### config.mk
export PLATFORM = asap7
export DESIGN_NAME = alu_op_sequencer_flat
export DESIGN_NICKNAME = d
export VERILOG_FILES = /design/src/rtl/alu_op_sequencer_if.sv /design/src/rtl/alu_op_sequencer.sv /design/src/flat_wrapper.sv
export SDC_FILE = /design/constraint.sdc
export NUM_CORES = 1
export LEC_CHECK = 0
export BUFFER_PORTS_ARGS = -buffer_cell BUFx2_ASAP7_75t_R
export CAP_MARGIN = 20
export CORE_MARGIN = 1.2
export CORE_UTILIZATION = 49
export CORNER = TC
export CTS_BUF_LIST = BUFx8_ASAP7_75t_R BUFx16f_ASAP7_75t_R
export CTS_CLUSTER_SIZE = 30
export DETAILED_ROUTE_END_ITERATION = 6
export PLACE_DENSITY_LB_ADDON = 0.2
export REMOVE_ABC_BUFFERS = 1
export SYNTH_ARGS = -nofsm -noshare
export SYNTH_HDL_FRONTEND = slang
export SYNTH_SLANG_ARGS = --single-unit
### constraint.sdc
# times in ps, capacitances in fF
create_clock -name clk -period 270 [get_ports clk]
set_clock_uncertainty 5 [all_clocks]
set_input_delay 54 -clock clk [delete_from_list [all_inputs] [get_ports clk]]
set_output_delay 54 -clock clk [all_outputs]
set_load 1 [all_outputs]
### src/rtl/alu_op_sequencer_if.sv
// Request, ALU and response signals of the ALU operation sequencer.
// Handshakes: a transfer happens on a rising edge where valid and ready are both 1; the
// producer holds valid and payload stable until that edge, and ready may depend on state only.
interface alu_op_sequencer_if #(
    parameter int WIDTH = 32,
    parameter int OPW   = 4
);
    logic             req_valid;
    logic             req_ready;
    logic [WIDTH-1:0] req_a;
    logic [WIDTH-1:0] req_b;
    logic [OPW-1:0]   req_oper;
    logic [3:0]       req_cond;
    logic             req_setf;

    logic [WIDTH-1:0] alu_a;
    logic [WIDTH-1:0] alu_b;
    logic [OPW-1:0]   alu_oper;
    logic [WIDTH-1:0] alu_y;
    logic             alu_n;
    logic             alu_z;
    logic             alu_c;
    logic             alu_v;

    logic             rsp_valid;
    logic             rsp_ready;
    logic [WIDTH-1:0] rsp_y;
    logic             rsp_exec;
    logic [3:0]       flags;

    modport slave (
        input  req_valid, req_a, req_b, req_oper, req_cond, req_setf,
        output req_ready,
        output alu_a, alu_b, alu_oper,
        input  alu_y, alu_n, alu_z, alu_c, alu_v,
        output rsp_valid, rsp_y, rsp_exec, flags,
        input  rsp_ready
    );

    modport master (
        output req_valid, req_a, req_b, req_oper, req_cond, req_setf,
        input  req_ready,
        input  alu_a, alu_b, alu_oper,
        output alu_y, alu_n, alu_z, alu_c, alu_v,
        input  rsp_valid, rsp_y, rsp_exec, flags,
        output rsp_ready
    );
endinterface

### src/rtl/alu_op_sequencer.sv
// Issues one predicated operation at a time to a combinational ALU, captures its result
// and flags, maintains the architectural NZCV register and returns one response per request.
module alu_op_sequencer #(
    parameter int WIDTH = 32,
    parameter int OPW   = 4
) (
    input  logic                clk,
    input  logic                rst,
    alu_op_sequencer_if.slave   bus,
    output logic [1:0]          state_o
);

    typedef enum logic [1:0] {
        IDLE = 2'd0,
        EXEC = 2'd1,
        RESP = 2'd2
    } state_t;

    state_t           state_q, state_d;
    logic [WIDTH-1:0] a_q, a_d;
    logic [WIDTH-1:0] b_q, b_d;
    logic [OPW-1:0]   oper_q, oper_d;
    logic             pass_q, pass_d;
    logic             setf_q, setf_d;
    logic [WIDTH-1:0] y_q, y_d;
    logic             exec_q, exec_d;
    logic [3:0]       flags_q, flags_d;

    function automatic logic cond_pass(input logic [3:0] cond, input logic [3:0] f);
        logic n, z, c, v;
        {n, z, c, v} = f;
        case (cond)
            4'd0:    cond_pass = 1'b1;
            4'd1:    cond_pass = z;
            4'd2:    cond_pass = !z;
            4'd3:    cond_pass = n;
            4'd4:    cond_pass = !n;
            4'd5:    cond_pass = v;
            4'd6:    cond_pass = !v;
            4'd7:    cond_pass = c;
            4'd8:    cond_pass = !c;
            4'd9:    cond_pass = (n == v);
            4'd10:   cond_pass = (n != v);
            4'd11:   cond_pass = !z && (n == v);
            4'd12:   cond_pass = z || (n != v);
            default: cond_pass = 1'b0;
        endcase
    endfunction

    always_ff @(posedge clk) begin
        if (rst) begin
            state_q <= IDLE;
            a_q     <= '0;
            b_q     <= '0;
            oper_q  <= '0;
            pass_q  <= 1'b0;
            setf_q  <= 1'b0;
            y_q     <= '0;
            exec_q  <= 1'b0;
            flags_q <= 4'b0000;
        end else begin
            state_q <= state_d;
            a_q     <= a_d;
            b_q     <= b_d;
            oper_q  <= oper_d;
            pass_q  <= pass_d;
            setf_q  <= setf_d;
            y_q     <= y_d;
            exec_q  <= exec_d;
            flags_q <= flags_d;
        end
    end

    always_comb begin
        state_d = state_q;
        a_d     = a_q;
        b_d     = b_q;
        oper_d  = oper_q;
        pass_d  = pass_q;
        setf_d  = setf_q;
        y_d     = y_q;
        exec_d  = exec_q;
        flags_d = flags_q;
        case (state_q)
            IDLE: begin
                if (bus.req_valid) begin
                    a_d     = bus.req_a;
                    b_d     = bus.req_b;
                    oper_d  = bus.req_oper;
                    setf_d  = bus.req_setf;
                    // Predicate sees the flags as they stand before this op executes.
                    pass_d  = cond_pass(bus.req_cond, flags_q);
                    state_d = EXEC;
                end
            end
            EXEC: begin
                if (pass_q) begin
                    y_d    = bus.alu_y;
                    exec_d = 1'b1;
                    if (setf_q) begin
                        flags_d = {bus.alu_n, bus.alu_z, bus.alu_c, bus.alu_v};
                    end
                end else begin
                    y_d    = '0;
                    exec_d = 1'b0;
                end
                state_d = RESP;
            end
            RESP: begin
                if (bus.rsp_ready) begin
                    state_d = IDLE;
                end
            end
            default: state_d = IDLE;
        endcase
    end

    assign bus.req_ready = (state_q == IDLE);
    assign bus.rsp_valid = (state_q == RESP);
    assign bus.alu_a     = a_q;
    assign bus.alu_b     = b_q;
    assign bus.alu_oper  = oper_q;
    assign bus.rsp_y     = y_q;
    assign bus.rsp_exec  = exec_q;
    assign bus.flags     = flags_q;
    assign state_o       = state_q;

endmodule

### src/flat_wrapper.sv
// flat-port wrapper written by rule: the top's interface ports become plain ports
module alu_op_sequencer_flat 
#(
    parameter int WIDTH = 32,
    parameter int OPW   = 4
)
  (clk, rst, state_o, bus_req_valid, bus_req_a, bus_req_b, bus_req_oper, bus_req_cond, bus_req_setf, bus_req_ready, bus_alu_a, bus_alu_b, bus_alu_oper, bus_alu_y, bus_alu_n, bus_alu_z, bus_alu_c, bus_alu_v, bus_rsp_valid, bus_rsp_y, bus_rsp_exec, bus_flags, bus_rsp_ready);
  alu_op_sequencer_if #(.WIDTH(WIDTH), .OPW(OPW)) bus_i ();
  input  logic clk;
  input  logic rst;
  output logic [1:0] state_o;
  input wire logic [$bits(bus_i.req_valid)-1:0] bus_req_valid;
  input wire logic [$bits(bus_i.req_a)-1:0] bus_req_a;
  input wire logic [$bits(bus_i.req_b)-1:0] bus_req_b;
  input wire logic [$bits(bus_i.req_oper)-1:0] bus_req_oper;
  input wire logic [$bits(bus_i.req_cond)-1:0] bus_req_cond;
  input wire logic [$bits(bus_i.req_setf)-1:0] bus_req_setf;
  output wire logic [$bits(bus_i.req_ready)-1:0] bus_req_ready;
  output wire logic [$bits(bus_i.alu_a)-1:0] bus_alu_a;
  output wire logic [$bits(bus_i.alu_b)-1:0] bus_alu_b;
  output wire logic [$bits(bus_i.alu_oper)-1:0] bus_alu_oper;
  input wire logic [$bits(bus_i.alu_y)-1:0] bus_alu_y;
  input wire logic [$bits(bus_i.alu_n)-1:0] bus_alu_n;
  input wire logic [$bits(bus_i.alu_z)-1:0] bus_alu_z;
  input wire logic [$bits(bus_i.alu_c)-1:0] bus_alu_c;
  input wire logic [$bits(bus_i.alu_v)-1:0] bus_alu_v;
  output wire logic [$bits(bus_i.rsp_valid)-1:0] bus_rsp_valid;
  output wire logic [$bits(bus_i.rsp_y)-1:0] bus_rsp_y;
  output wire logic [$bits(bus_i.rsp_exec)-1:0] bus_rsp_exec;
  output wire logic [$bits(bus_i.flags)-1:0] bus_flags;
  input wire logic [$bits(bus_i.rsp_ready)-1:0] bus_rsp_ready;
  assign bus_i.req_valid = bus_req_valid;
  assign bus_i.req_a = bus_req_a;
  assign bus_i.req_b = bus_req_b;
  assign bus_i.req_oper = bus_req_oper;
  assign bus_i.req_cond = bus_req_cond;
  assign bus_i.req_setf = bus_req_setf;
  assign bus_req_ready = bus_i.req_ready;
  assign bus_alu_a = bus_i.alu_a;
  assign bus_alu_b = bus_i.alu_b;
  assign bus_alu_oper = bus_i.alu_oper;
  assign bus_i.alu_y = bus_alu_y;
  assign bus_i.alu_n = bus_alu_n;
  assign bus_i.alu_z = bus_alu_z;
  assign bus_i.alu_c = bus_alu_c;
  assign bus_i.alu_v = bus_alu_v;
  assign bus_rsp_valid = bus_i.rsp_valid;
  assign bus_rsp_y = bus_i.rsp_y;
  assign bus_rsp_exec = bus_i.rsp_exec;
  assign bus_flags = bus_i.flags;
  assign bus_i.rsp_ready = bus_rsp_ready;
  alu_op_sequencer #(.WIDTH(WIDTH), .OPW(OPW)) u_core (.clk(clk), .rst(rst), .bus(bus_i), .state_o(state_o));
endmodule
### Word level (Yosys, flattened, before mapping)

Cells that the tools add are included.

* flip-flop bits (word level): 109
* output and inout bits: 109
* logic and storage cells: 44

* equal/unequal tests: 18
* multiplexer cells: 6
* reduce and logical (&&, ||, !) cells: 11

Operator list (number)
* 2-to-1 mux 32 bit: 1
* == test 4 bit (second input constant): 5
* == test 4 x 3 -> 1 bit (second input constant): 4
* one-hot mux 1 bit (13 select lines): 1
* == test 4 x 2 -> 1 bit (second input constant): 2
* one-hot mux 2 bit (3 select lines): 1
* == test 4 x 1 -> 1 bit (second input constant): 1
* zero test 1 bit: 4
* zero test 4 bit: 1
* 2-to-1 mux 2 bit: 2
* AND reduction 2 bit: 2
* AND reduction 3 bit: 1
* == test 2 x 1 -> 1 bit (second input constant): 1
* == test 2 bit (second input constant): 1
* zero test 2 bit: 1
* inequality test 2 x 1 -> 1 bit (second input constant): 1
* inequality test 2 bit (second input constant): 1
* == test 1 bit: 1
* logical AND 1 bit: 1
* logical OR 1 bit: 1
* 2-to-1 mux 1 bit: 1
* inequality test 1 bit: 1

### Logic depth before layout (Yosys ltp)

Gate-level depths: netlist of run 1.

* depth after elaboration: 3
* mapped depth: 6
* gate-level depth less buffers: 5

### Worst setup path before layout of run 1

Ideal clock, no wire load.

* path kind: register to register
* start: register u_core.flags_q[0] (netlist: u_core.bus.flags[0])
* end: register u_core.pass_q
* library setup time: 6.8 ps
* buffers on the path: 0
* slack: 23.1 ps
* cell stages (with the launch flop): 6
* period minus slack after synthesis: 246.9 ps
* data arrival time: 235.1 ps
* path through: DFFHQNx1 > XNOR2x2 > AND3x1 > OA211x2 > OR5x1 > OA211x2

* cells in the longest elaborated chain, start to end: 3
* elaborated cells between the ends (all ways): 6
* those cells by class: eq/ne (2); mux (1); reduce/logical (3)

Ends and longest elaborated chain
* start: declaration: line alu_op_sequencer.sv:27 `logic [3:0] flags_q, flags_d;`
* start signal: assignment: line alu_op_sequencer.sv:70 `flags_q <= flags_d;`
* inequality test 1 bit or == test 1 bit (tied branches)
* logical OR 1 bit or logical AND 1 bit (tied branches): line alu_op_sequencer.sv:45, alu_op_sequencer.sv:44
* one-hot mux 1 bit (13 select lines) *: line alu_op_sequencer.sv:32 `case (cond)`
* end signal: assignment: line alu_op_sequencer.sv:66 `pass_q <= pass_d;`
* end: declaration: line alu_op_sequencer.sv:23 `logic pass_q, pass_d;`

Mark *: on every way between the ends. The rest lies on a longest branch, timed or not.
A chain may end at the register's enable or synchronous reset.

### Final worst setup path of run 1

* start: register u_core.state_q[0] (netlist: u_core.state_o[0])
* end: output port bus_req_ready

* cells in the longest elaborated chain, start to end: 1

Ends and longest elaborated chain
* start: declaration: line alu_op_sequencer.sv:19 `state_t state_q, state_d;`
* start signal: assignment: line alu_op_sequencer.sv:62 `state_q <= state_d;`
* zero test 2 bit: line alu_op_sequencer.sv:118 `assign bus.req_ready = (state_q == IDLE);`
* end: declaration: line flat_wrapper.sv:18 `output wire logic [$bits(bus_i.req_ready)-1:0] bus_req_ready;`

No other way between the ends.

==> run metrics, run 1 <==
Tot GR Track Use=9.957%; Synth top area share=47.67%; Post-Syn Instances=541; CTS max path bufs=2; pre-CTS worst setup slack=16.93 ps; total power=1.034 mW; clock period minus worst slack=261.2 ps; Critical Path RT=211 ps; Iter 0 DRT Violations=194; Setup crit end kind=primary output; Fillers=740; CP startpoint kind=flip-flop; CP peak stage delay=55 ps; pwr dens=11990 nW/um^2; setup TNS=0 ps; run status=finished, final reports clean; cell accounting for the most synthesized area=DFFHQNx1; Max-Cap Viols=0; f_max=3829 MHz; Crit Path Category=flip-flop to primary output; H-tree depth=3; cell-by-cell trace of the critical path=AND2x2, BUFx16f, BUFx2; first-pass detailed-route iteration total=3; layout cell share with drive strength beyond 1=50.07%; reg2reg setup slack=15 ps; Post-Route WL=1659 um; Die X=14.06 um; Setup Viol. Count Final=0; Mean Syn Cell Area=0.1232 sq um; Slew headroom=65.71%; register area share after synthesis=47.67%; ant diodes=0; Antenna Nets Post-Route=0; DP HPWL=1200 um; post-layout instance count excluding filler cells=835; I/O Pins=222; Final Wtd Congestion=0.5454; CTS tree=done; Starting Density=50.64%; Placeable Area=131.7 sq um; CP max FO=36; RSZ-0062 raised after global routing=false; Peak VDD IR=5170 uV; Port Buf Inserts=221; leakage=81.62 nW; Clk Latency, worst-skew pair=55 ps; WL/cell=1.987 um; Synth top cells by count=INVx1, DFFHQNx1, AO21x1; DR vias=5546; # DRC=0; most frequent cell after synthesis=INVx1; GRT overflow=0; Layout area overhead=29.41%; buffers plus inverters on the worst setup path=2; Synth Flop Type=DFFHQNx1; fin. max-slew vios=0; Slew @ Worst Pin=109.7 ps; asr flop ratio synth=0%; Tcrit/Tclk final=96.73%; Nets=859; final setup margin=8.836 ps; Slowest cell on crit path=DFFHQNx1; DIE AREA=197.8 sq um; cell area after synthesis=66.67 sq um; root buf cell=BUFx8; post-synth cell types=19; top cells by area, synth=DFFHQNx1, OA211x2, AO21x1, INVx1, AND2x2; post-route design area=86.28 sq um; die height=14.06 um; final core occ=65.54%; largest net degree at the start of global routing=71; smallest hold slack=6.553 ps; Placement Cell Area=83.75 sq um; synthesis-stage register bit count=109; Sinks on Clock Net=109; WP data arrival=202 ps; CP delay by family, top=flip-flops; routed vias/inst=6.642; first-pass GRT wire length=2547 um; clock transition at the registers of the reported paths=19 ps; # rows=42; number of CTS-inserted buffers=9; vias in the first global route=5269; Ys Warns=1; Final Hold Fails=0; worst hold path class=input pin to flip-flop; dpl cells=817
-- final timing paths --
check                                   startpoint                               end  depth (start not counted)
hold reg to reg   u_core.bus.rsp_exec$_SDFFE_PP0P_  u_core.bus.rsp_exec$_SDFFE_PP0P_                          2
setup reg to reg  u_core.bus.flags[0]$_SDFFE_PP0P_        u_core.pass_q$_SDFFE_PP0P_                          5
setup / recovery    u_core.state_o[0]$_SDFFE_PP0P_                     bus_req_ready                          3
hold / removal                                 rst    u_core.state_o[1]$_SDFFE_PP0P_                          2
-- what timing repair did --
action | in CTS | in global routing
resized for setup | 4 | 0
setup endpoints to repair | 1 | 0
setup buffers | 1 | 0
hold buffers | 0 | 0
-- routing by layer --
metal  vias up  wire, um  global-route usage [%]
M7           -         0                       0
M6           0         0                       0
M5           0        94                   4.085
M4         108       265                   6.348
M3         435       689                   17.18
M2        2809       609                   21.91
M1        2194         -                       -
-- area by class of cell --
cell class                 count  area, sq um  area share (%)
multi-input combinational    276        26.75           31.01
sequential                   109        31.78           36.84
timing repair buffer         237        18.18           21.07
clock inverter                 6       0.3499          0.4055
tap                           84        2.449           2.839
inverter                     113        5.016           5.813
clock buffer                  10        1.750           2.028
-- placed cells by master, fill, tap and decap left out, types with 2 or more instances in the layout --
cell type	count
BUFx2	221
INVx1	110
DFFHQNx1	109
AO21x1	104
OA211x2	80
AND2x2	36
AND3x1	36
BUFx8	11
NAND2x1	8
BUFx3	8
INVx2	7
BUFx6f	6
OR3x1	3
INVx3	2
OA21x2	2
-- where the power goes --
part / internal [mW] / switching, mW / leakage [nW]
logic: 0.121 / 0.100 / 54.5
registers: 0.518 / 0.00904 / 24.4
clock network: 0.132 / 0.155 / 2.69
-- state kept, by name, summed over array words and instances, names as in the netlist, 2 cells and up --
register	count
u_core.bus.alu_b	32
u_core.state_o	2
u_core.bus.flags	4
u_core.bus.rsp_y	32
u_core.bus.alu_a	32
u_core.bus.alu_oper	4
-- cells by family (layout without fill, tap and decap cells) --
logic type,Yosys count,in the layout,synth area share [%]
AO/OA/AOI/OAI,187,187,28.12
XOR/XNOR,2,2,0.4811
buffers and inverters,156,366,12.20
flip-flops,109,109,47.67
AND/OR/NAND/NOR,87,87,11.52
No activity file was read; power rests on OpenSTA's default activity.
==> run 2: changes to the inputs <==
--- a/config.mk
+++ b/config.mk
@@ -7,8 +7,10 @@
 export LEC_CHECK = 0
 export BUFFER_PORTS_ARGS = -buffer_cell BUFx2_ASAP7_75t_R
 export CAP_MARGIN = 20
+export CELL_PAD_IN_SITES_DETAIL_PLACEMENT = 1
+export CELL_PAD_IN_SITES_GLOBAL_PLACEMENT = 1
 export CORE_MARGIN = 1.2
-export CORE_UTILIZATION = 49
+export CORE_UTILIZATION = 37
 export CORNER = TC
 export CTS_BUF_LIST = BUFx8_ASAP7_75t_R BUFx16f_ASAP7_75t_R
 export CTS_CLUSTER_SIZE = 30
==> run 2 against run 1 <==
Final area rose by 0.64%. Flip-flop and latch count did not move. Worst hold slack got worse by 1.8 ps. Sequential power barely moved. Total power rose by 2.2%. Die area rose by 27%. Critical path depth rose by 2. Clock-buffer cell count did not move. Register-to-register slack got worse by 3 ps. Largest power group unchanged.
==> run metrics, run 2 (synthesis results as in run 1) <==
worst hold path class=input pin to flip-flop; Starting Density=37.78% (-13 points); Hold Buf Count CTS=0 (unchanged); clock transition at the registers of the reported paths=20 ps (about the same); # DRC=0 (unchanged); number of CTS-inserted buffers=9 (unchanged); H-tree depth=3 (unchanged); CP max FO=5 (-86%); f_max=3878 MHz (+1.3%); Switch Pwr=0.2736 mW (+3.6%); M4 WL=272 um (+2.6%); Sinks on Clock Net=109 (unchanged); most common cell after layout, fill and taps aside=BUFx2; routed vias/inst=6.504 (-2.1%); root buf cell=BUFx8; sequential power share=49.7% (-1.2 points); first-pass detailed-route iteration total=3 (unchanged); DIE AREA=250.4 sq um (+27%); Tcrit/Tclk final=95.50% (-1.2 points); Placeable Area=176.5 sq um (+34%); Critical Path RT=317 ps (+106 ps); min-delay src=rst; DR WL M3=754 um (+9.4%); post-route design area=86.84 sq um (+0.64%); Nets=859 (unchanged); Final Hold Fails=0 (unchanged); Final Wtd Congestion=0.5438 (-0.29%); Setup crit end kind=flip-flop; I/O Pins=222 (unchanged); Slew headroom=68.89% (+3.2 points); setup TNS=0 ps (unchanged); Pint=0.7837 mW (+1.7%); run status=finished, final reports clean; Clk Latency, worst-skew pair=56 ps (about the same); combinational share of power=20.9% (-0.4 points); Peak VDD IR=4864 uV (-5.9%); largest net degree at the start of global routing=71 (unchanged); fin. max-slew vios=0 (unchanged); Iter 0 DRT Violations=134 (-31%); Layout area overhead=30.24%; first-pass GRT wire length=2793 um (+9.7%); # rows=49 (+17%); CTS tree=done; Antenna Nets Post-Route=0 (unchanged); Max-Cap Viols=0 (unchanged); WL/cell=2.155 um (+8.5%); vias in the first global route=5536 (+5.1%); die height=15.82 um (+13%); reg2reg path depth=5 (unchanged); M2 Routed Length=676 um (+11%); Fillers=1282 (+73%); Port Buf Inserts=221 (unchanged); Setup Viol. Count Final=0 (unchanged); Hold Crit Depth=2 (unchanged); leakage=81.97 nW (+0.43%); clock period minus worst slack=257.8 ps (-3.324 ps); Crit Path Category=flip-flop to flip-flop; CP startpoint kind=flip-flop; pwr dens=12180 nW/um^2 (+1.6%); switching portion of total power=25.88% (+0.35 points); GRT overflow=0 (unchanged); Reg area=31.78 sq um (unchanged); Post-Route WL=1830 um (+10%); Placement Cell Area=84.18 sq um (+0.52%); Slew @ Worst Pin=99.56 ps (-10.15 ps); clock share of power=29.3% (+1.5 points); RSZ-0062 raised after global routing=false; CTS max path bufs=2 (unchanged); layout cell share with drive strength beyond 1=50.20% (+0.13 points); commonest non-fill, non-tap cells in the layout=BUFx2, INVx1, DFFHQNx1; worst reg2reg endpoint=u_core.pass_q$_SDFFE_PP0P_; Multi-input gate area=26.75 sq um (unchanged); DR vias=5522 (-0.43%); ant diodes=0 (unchanged); reg2reg setup slack=12 ps (-3 ps); hold path endpoint=u_core.state_o[1]$_SDFFE_PP0P_; Die X=15.82 um (+13%); DP HPWL=1366 um (+14%); Tot GR Track Use=8.762% (-1.2 points); Reg-to-Reg Start=u_core.bus.flags[0]$_SDFFE_PP0P_; WP data arrival=305 ps (+103 ps)
-- run 2: cell types whose count changed in the layout (fill, tap and decap cells not counted) --
cell     change
BUFx16f      +1
BUFx3        +1
BUFx6f       -1
BUFx8        -1
INVx1        -1
INVx5        +1
-- run 2: final cells by class --
| cell class | instances | area share (%) |
|---|---|---|
| flip-flops and latches | 109 | 36.60 |
| inverters | 113 | 5.776 |
| repair buffers | 237 | 20.87 |
| well taps | 98 | 3.291 |
| multi-input cells | 276 | 30.81 |
| clock inverters | 6 | 0.4701 |
| clock buffers | 10 | 2.183 |
-- run 2: worst max path at each step --
stage                                                 from                    endpoint  cells after the start
after global placement    u_core.bus.flags[0]$_SDFFE_PP0P_  u_core.pass_q$_SDFFE_PP0P_                      5
after CTS                   u_core.state_o[0]$_SDFFE_PP0P_               bus_req_ready                      3
after global routing        u_core.state_o[0]$_SDFFE_PP0P_               bus_req_ready                      3
final                     u_core.bus.flags[0]$_SDFFE_PP0P_  u_core.pass_q$_SDFFE_PP0P_                      5
after detailed placement  u_core.bus.flags[0]$_SDFFE_PP0P_  u_core.pass_q$_SDFFE_PP0P_                      5
after floorplan             u_core.state_o[1]$_SDFFE_PP0P_  u_core.pass_q$_SDFFE_PP0P_                      4
-- run 2: metal layers --
| metal | vias up | track usage, % |
|---|---|---|
| M2 | 2860 | 18.22 |
| M7 | - | 0 |
| M1 | 2194 | - |
| M6 | 0 | 0 |
| M4 | 119 | 5.656 |
| M5 | 6 | 3.861 |
| M3 | 343 | 15.62 |
-- run 2: power groups by stage --
stage          logic [mW]  clock network [mW]  registers (mW)
2_1_floorplan       0.127                   0           0.544
3_3_place_gp        0.217                   0           0.544
3_5_place_dp        0.220                   0           0.545
4_1_cts             0.224               0.318           0.527
5_1_grt             0.235               0.329           0.527
6_report            0.221               0.310           0.526
-- run 2: through the flow --
step	power, mW	cells	util, %	hold WS [ps]	setup slack, ps
CTS	1.069	849	49.21	2.898	8.727
detailed placement	0.7648	832	47.71	65.18	14.36
global route	1.091	849	49.21	1.753	5.607
global placement	0.7611	832	47.71	64.37	18.45
floorplan	0.6708	498	-	43.71	-196.5
finish	1.057	849	49.21	4.738	12.16
-- run 2: timing repair --
action	in CTS	in global routing
gates resized for setup	4	0
setup endpoints to repair	1	0
setup buffers	0	0
-- run 2: critical path, stage by stage (launching register included) --
cell      delay, ps
DFFHQNx1         78
XNOR2x2          45
AND3x1           18
OA211x2          31
OR5x1            47
OA211x2          32
==> run 3: changes to the inputs <==
--- a/config.mk
+++ b/config.mk
@@ -15,7 +15,7 @@
 export CTS_BUF_LIST = BUFx8_ASAP7_75t_R BUFx16f_ASAP7_75t_R
 export CTS_CLUSTER_SIZE = 30
 export DETAILED_ROUTE_END_ITERATION = 6
-export PLACE_DENSITY_LB_ADDON = 0.2
+export PLACE_DENSITY = 0.86
 export REMOVE_ABC_BUFFERS = 1
 export SYNTH_ARGS = -nofsm -noshare
 export SYNTH_HDL_FRONTEND = slang
==> run 3 against run 2 <==
Flip-flop and latch count stayed put. Largest power group unchanged. Setup slack worse by 5.5 ps. Worst hold slack worse by 2.3 ps. Die area stayed put. Maximum frequency is 2.1% lower. Sequential share of layout area is 0.14 points lower.
==> run metrics, run 3 (synthesis results as in run 1) <==
Switch Pwr=0.2729 mW (-0.25%); f_max=3797 MHz (-2.1%); total power=1.069 mW (+1.1%); post-layout instance count excluding filler cells=850 (+0.12%); cell-by-cell trace of the critical path=AND2x4, BUFx16f, BUFx6f; CTS max path bufs=2 (unchanged); leakage=82.62 nW (+0.80%); Max-Cap Viols=0 (unchanged); CP startpoint kind=flip-flop; dpl cells=832 (unchanged); Antenna Nets Post-Route=0 (unchanged); Placeable Area=176.5 sq um (unchanged); clock period minus worst slack=263.4 ps (+5.520 ps); DP HPWL=1451 um (+6.2%); most common cell after layout, fill and taps aside=BUFx2; WP data arrival=204 ps (-101 ps); DIE AREA=250.4 sq um (unchanged); # DRC=0 (unchanged); CP max FO=36 (+31); Reg-to-Reg Start=u_core.bus.flags[0]$_SDFFE_PP0P_; Final Hold Fails=0 (unchanged); Crit Path Category=flip-flop to primary output; run status=finished, final reports clean; H-tree depth=3 (unchanged); Hold Buf Count CTS=0 (unchanged); Placement Cell Area=84.24 sq um (about the same); Tcrit/Tclk final=97.54% (+2.0 points); GRT overflow=0 (unchanged); Starting Density=37.78% (unchanged); die height=15.82 um (unchanged); number of CTS-inserted buffers=9 (unchanged); # rows=49 (unchanged); fin. max-slew vios=0 (unchanged); RSZ-0062 raised after global routing=false; DR WL M3=831 um (+10%); pwr dens=12260 nW/um^2 (+0.71%); Pint=0.7960 mW (+1.6%); min-delay src=rst; routed vias/inst=6.679 (+2.7%); Worst Setup SP=u_core.state_o[1]$_SDFFE_PP0P_; layout cell share with drive strength beyond 1=49.87% (-0.33 points); smallest hold slack=2.465 ps (-2.273 ps); combinational share of power=21.2% (+0.3 points); M2 Routed Length=696 um (+3.0%); Port Buf Inserts=221 (unchanged); CTS tree=done; Sinks on Clock Net=109 (unchanged); ant diodes=0 (unchanged); Critical Path RT=211 ps (-106 ps); Iter 0 DRT Violations=140 (+4.5%); first-pass GRT wire length=2919 um (+4.5%); Final Wtd Congestion=0.5668 (+4.2%); setup TNS=0 ps (unchanged); commonest non-fill, non-tap cells in the layout=BUFx2, INVx1, DFFHQNx1; Slowest cell on crit path=DFFHQNx1; Setup crit end kind=primary output; M4 WL=305 um (+12%); Setup Viol. Count Final=0 (unchanged); clock transition at the registers of the reported paths=21 ps (about the same); I/O Pins=222 (unchanged); Slew headroom=60.30% (-8.6 points); Slew @ Worst Pin=127.0 ps (+27.48 ps); Nets=860 (+0.12%); switching portion of total power=25.53% (-0.35 points); root buf cell=BUFx8; vias in the first global route=5755 (+4.0%); Layout area overhead=30.75%; Die X=15.82 um (unchanged); WL/cell=2.267 um (+5.2%); reg2reg setup slack=14 ps (+2 ps); Peak VDD IR=3847 uV (-21%); largest net degree at the start of global routing=71 (unchanged); Post-Route WL=1927 um (+5.3%); CP peak stage delay=58 ps (-19 ps); DR vias=5677 (+2.8%); Clk Latency, worst-skew pair=56 ps (about the same); clock share of power=29.5% (+0.2 points); sequential power share=49.3% (-0.4 points); first-pass detailed-route iteration total=2 (-1); post-route design area=87.17 sq um (+0.39%); worst hold path class=input pin to flip-flop; Tot GR Track Use=9.190% (+0.43 points)
run 3: layout make-up:
class	count	area, sq um
Clock buffer	11	2.070
Clock inverter	5	0.2916
Fill cell	1249	89.29
Inverter	113	5.016
Multi-Input combinational cell	276	26.81
Sequential cell	109	31.78
Tap cell	98	2.858
Timing Repair Buffer	238	18.34
run 3: path summary, 6_finish.rpt:
check | endpoint | cells after the start
setup / recovery | bus_req_ready | 3
hold reg to reg | u_core.bus.rsp_exec$_SDFFE_PP0P_ | 2
hold / removal | u_core.state_o[1]$_SDFFE_PP0P_ | 2
setup reg to reg | u_core.pass_q$_SDFFE_PP0P_ | 5
run 3: worst max-delay path, delay by kind of cell, from the launching register on:
family                 cells  cell delay, ps
AND/OR/NAND/NOR            1              30
flip-flops                 1              58
buffers and inverters      2              49
run 3: per-stage QoR:
step	utilization [%]	worst slack (ps)
3_3_place_gp	47.74	18.81
2_1_floorplan	-	-196.5
5_1_grt	49.40	0.6647
6_report	49.40	6.640
4_1_cts	49.37	9.783
3_5_place_dp	47.74	16.33
run 3: power by group through the flow:
stage          logic, mW  registers [mW]  clock network [mW]
2_1_floorplan      0.127           0.544                   0
3_3_place_gp       0.217           0.545                   0
3_5_place_dp       0.222           0.545                   0
4_1_cts            0.228           0.527               0.320
5_1_grt            0.239           0.528               0.333
6_report           0.227           0.527               0.315
run 3: layer usage:
layer | vias to the layer above | part of all wire, % | GRT usage, %
M2 | 2996 | 36 | 18.74
M3 | 387 | 43 | 17.24
M7 | - | 0 | 0
M6 | 0 | 0 | 0
M5 | 0 | 4.8 | 2.954
M4 | 98 | 16 | 6.274
M1 | 2196 | - | -
run 3: repair_timing:
item                       4_1_cts  5_1_grt
gates resized for setup          7        1
setup endpoints to repair        1        1
gates cloned                     1        0
setup buffers                    1        0
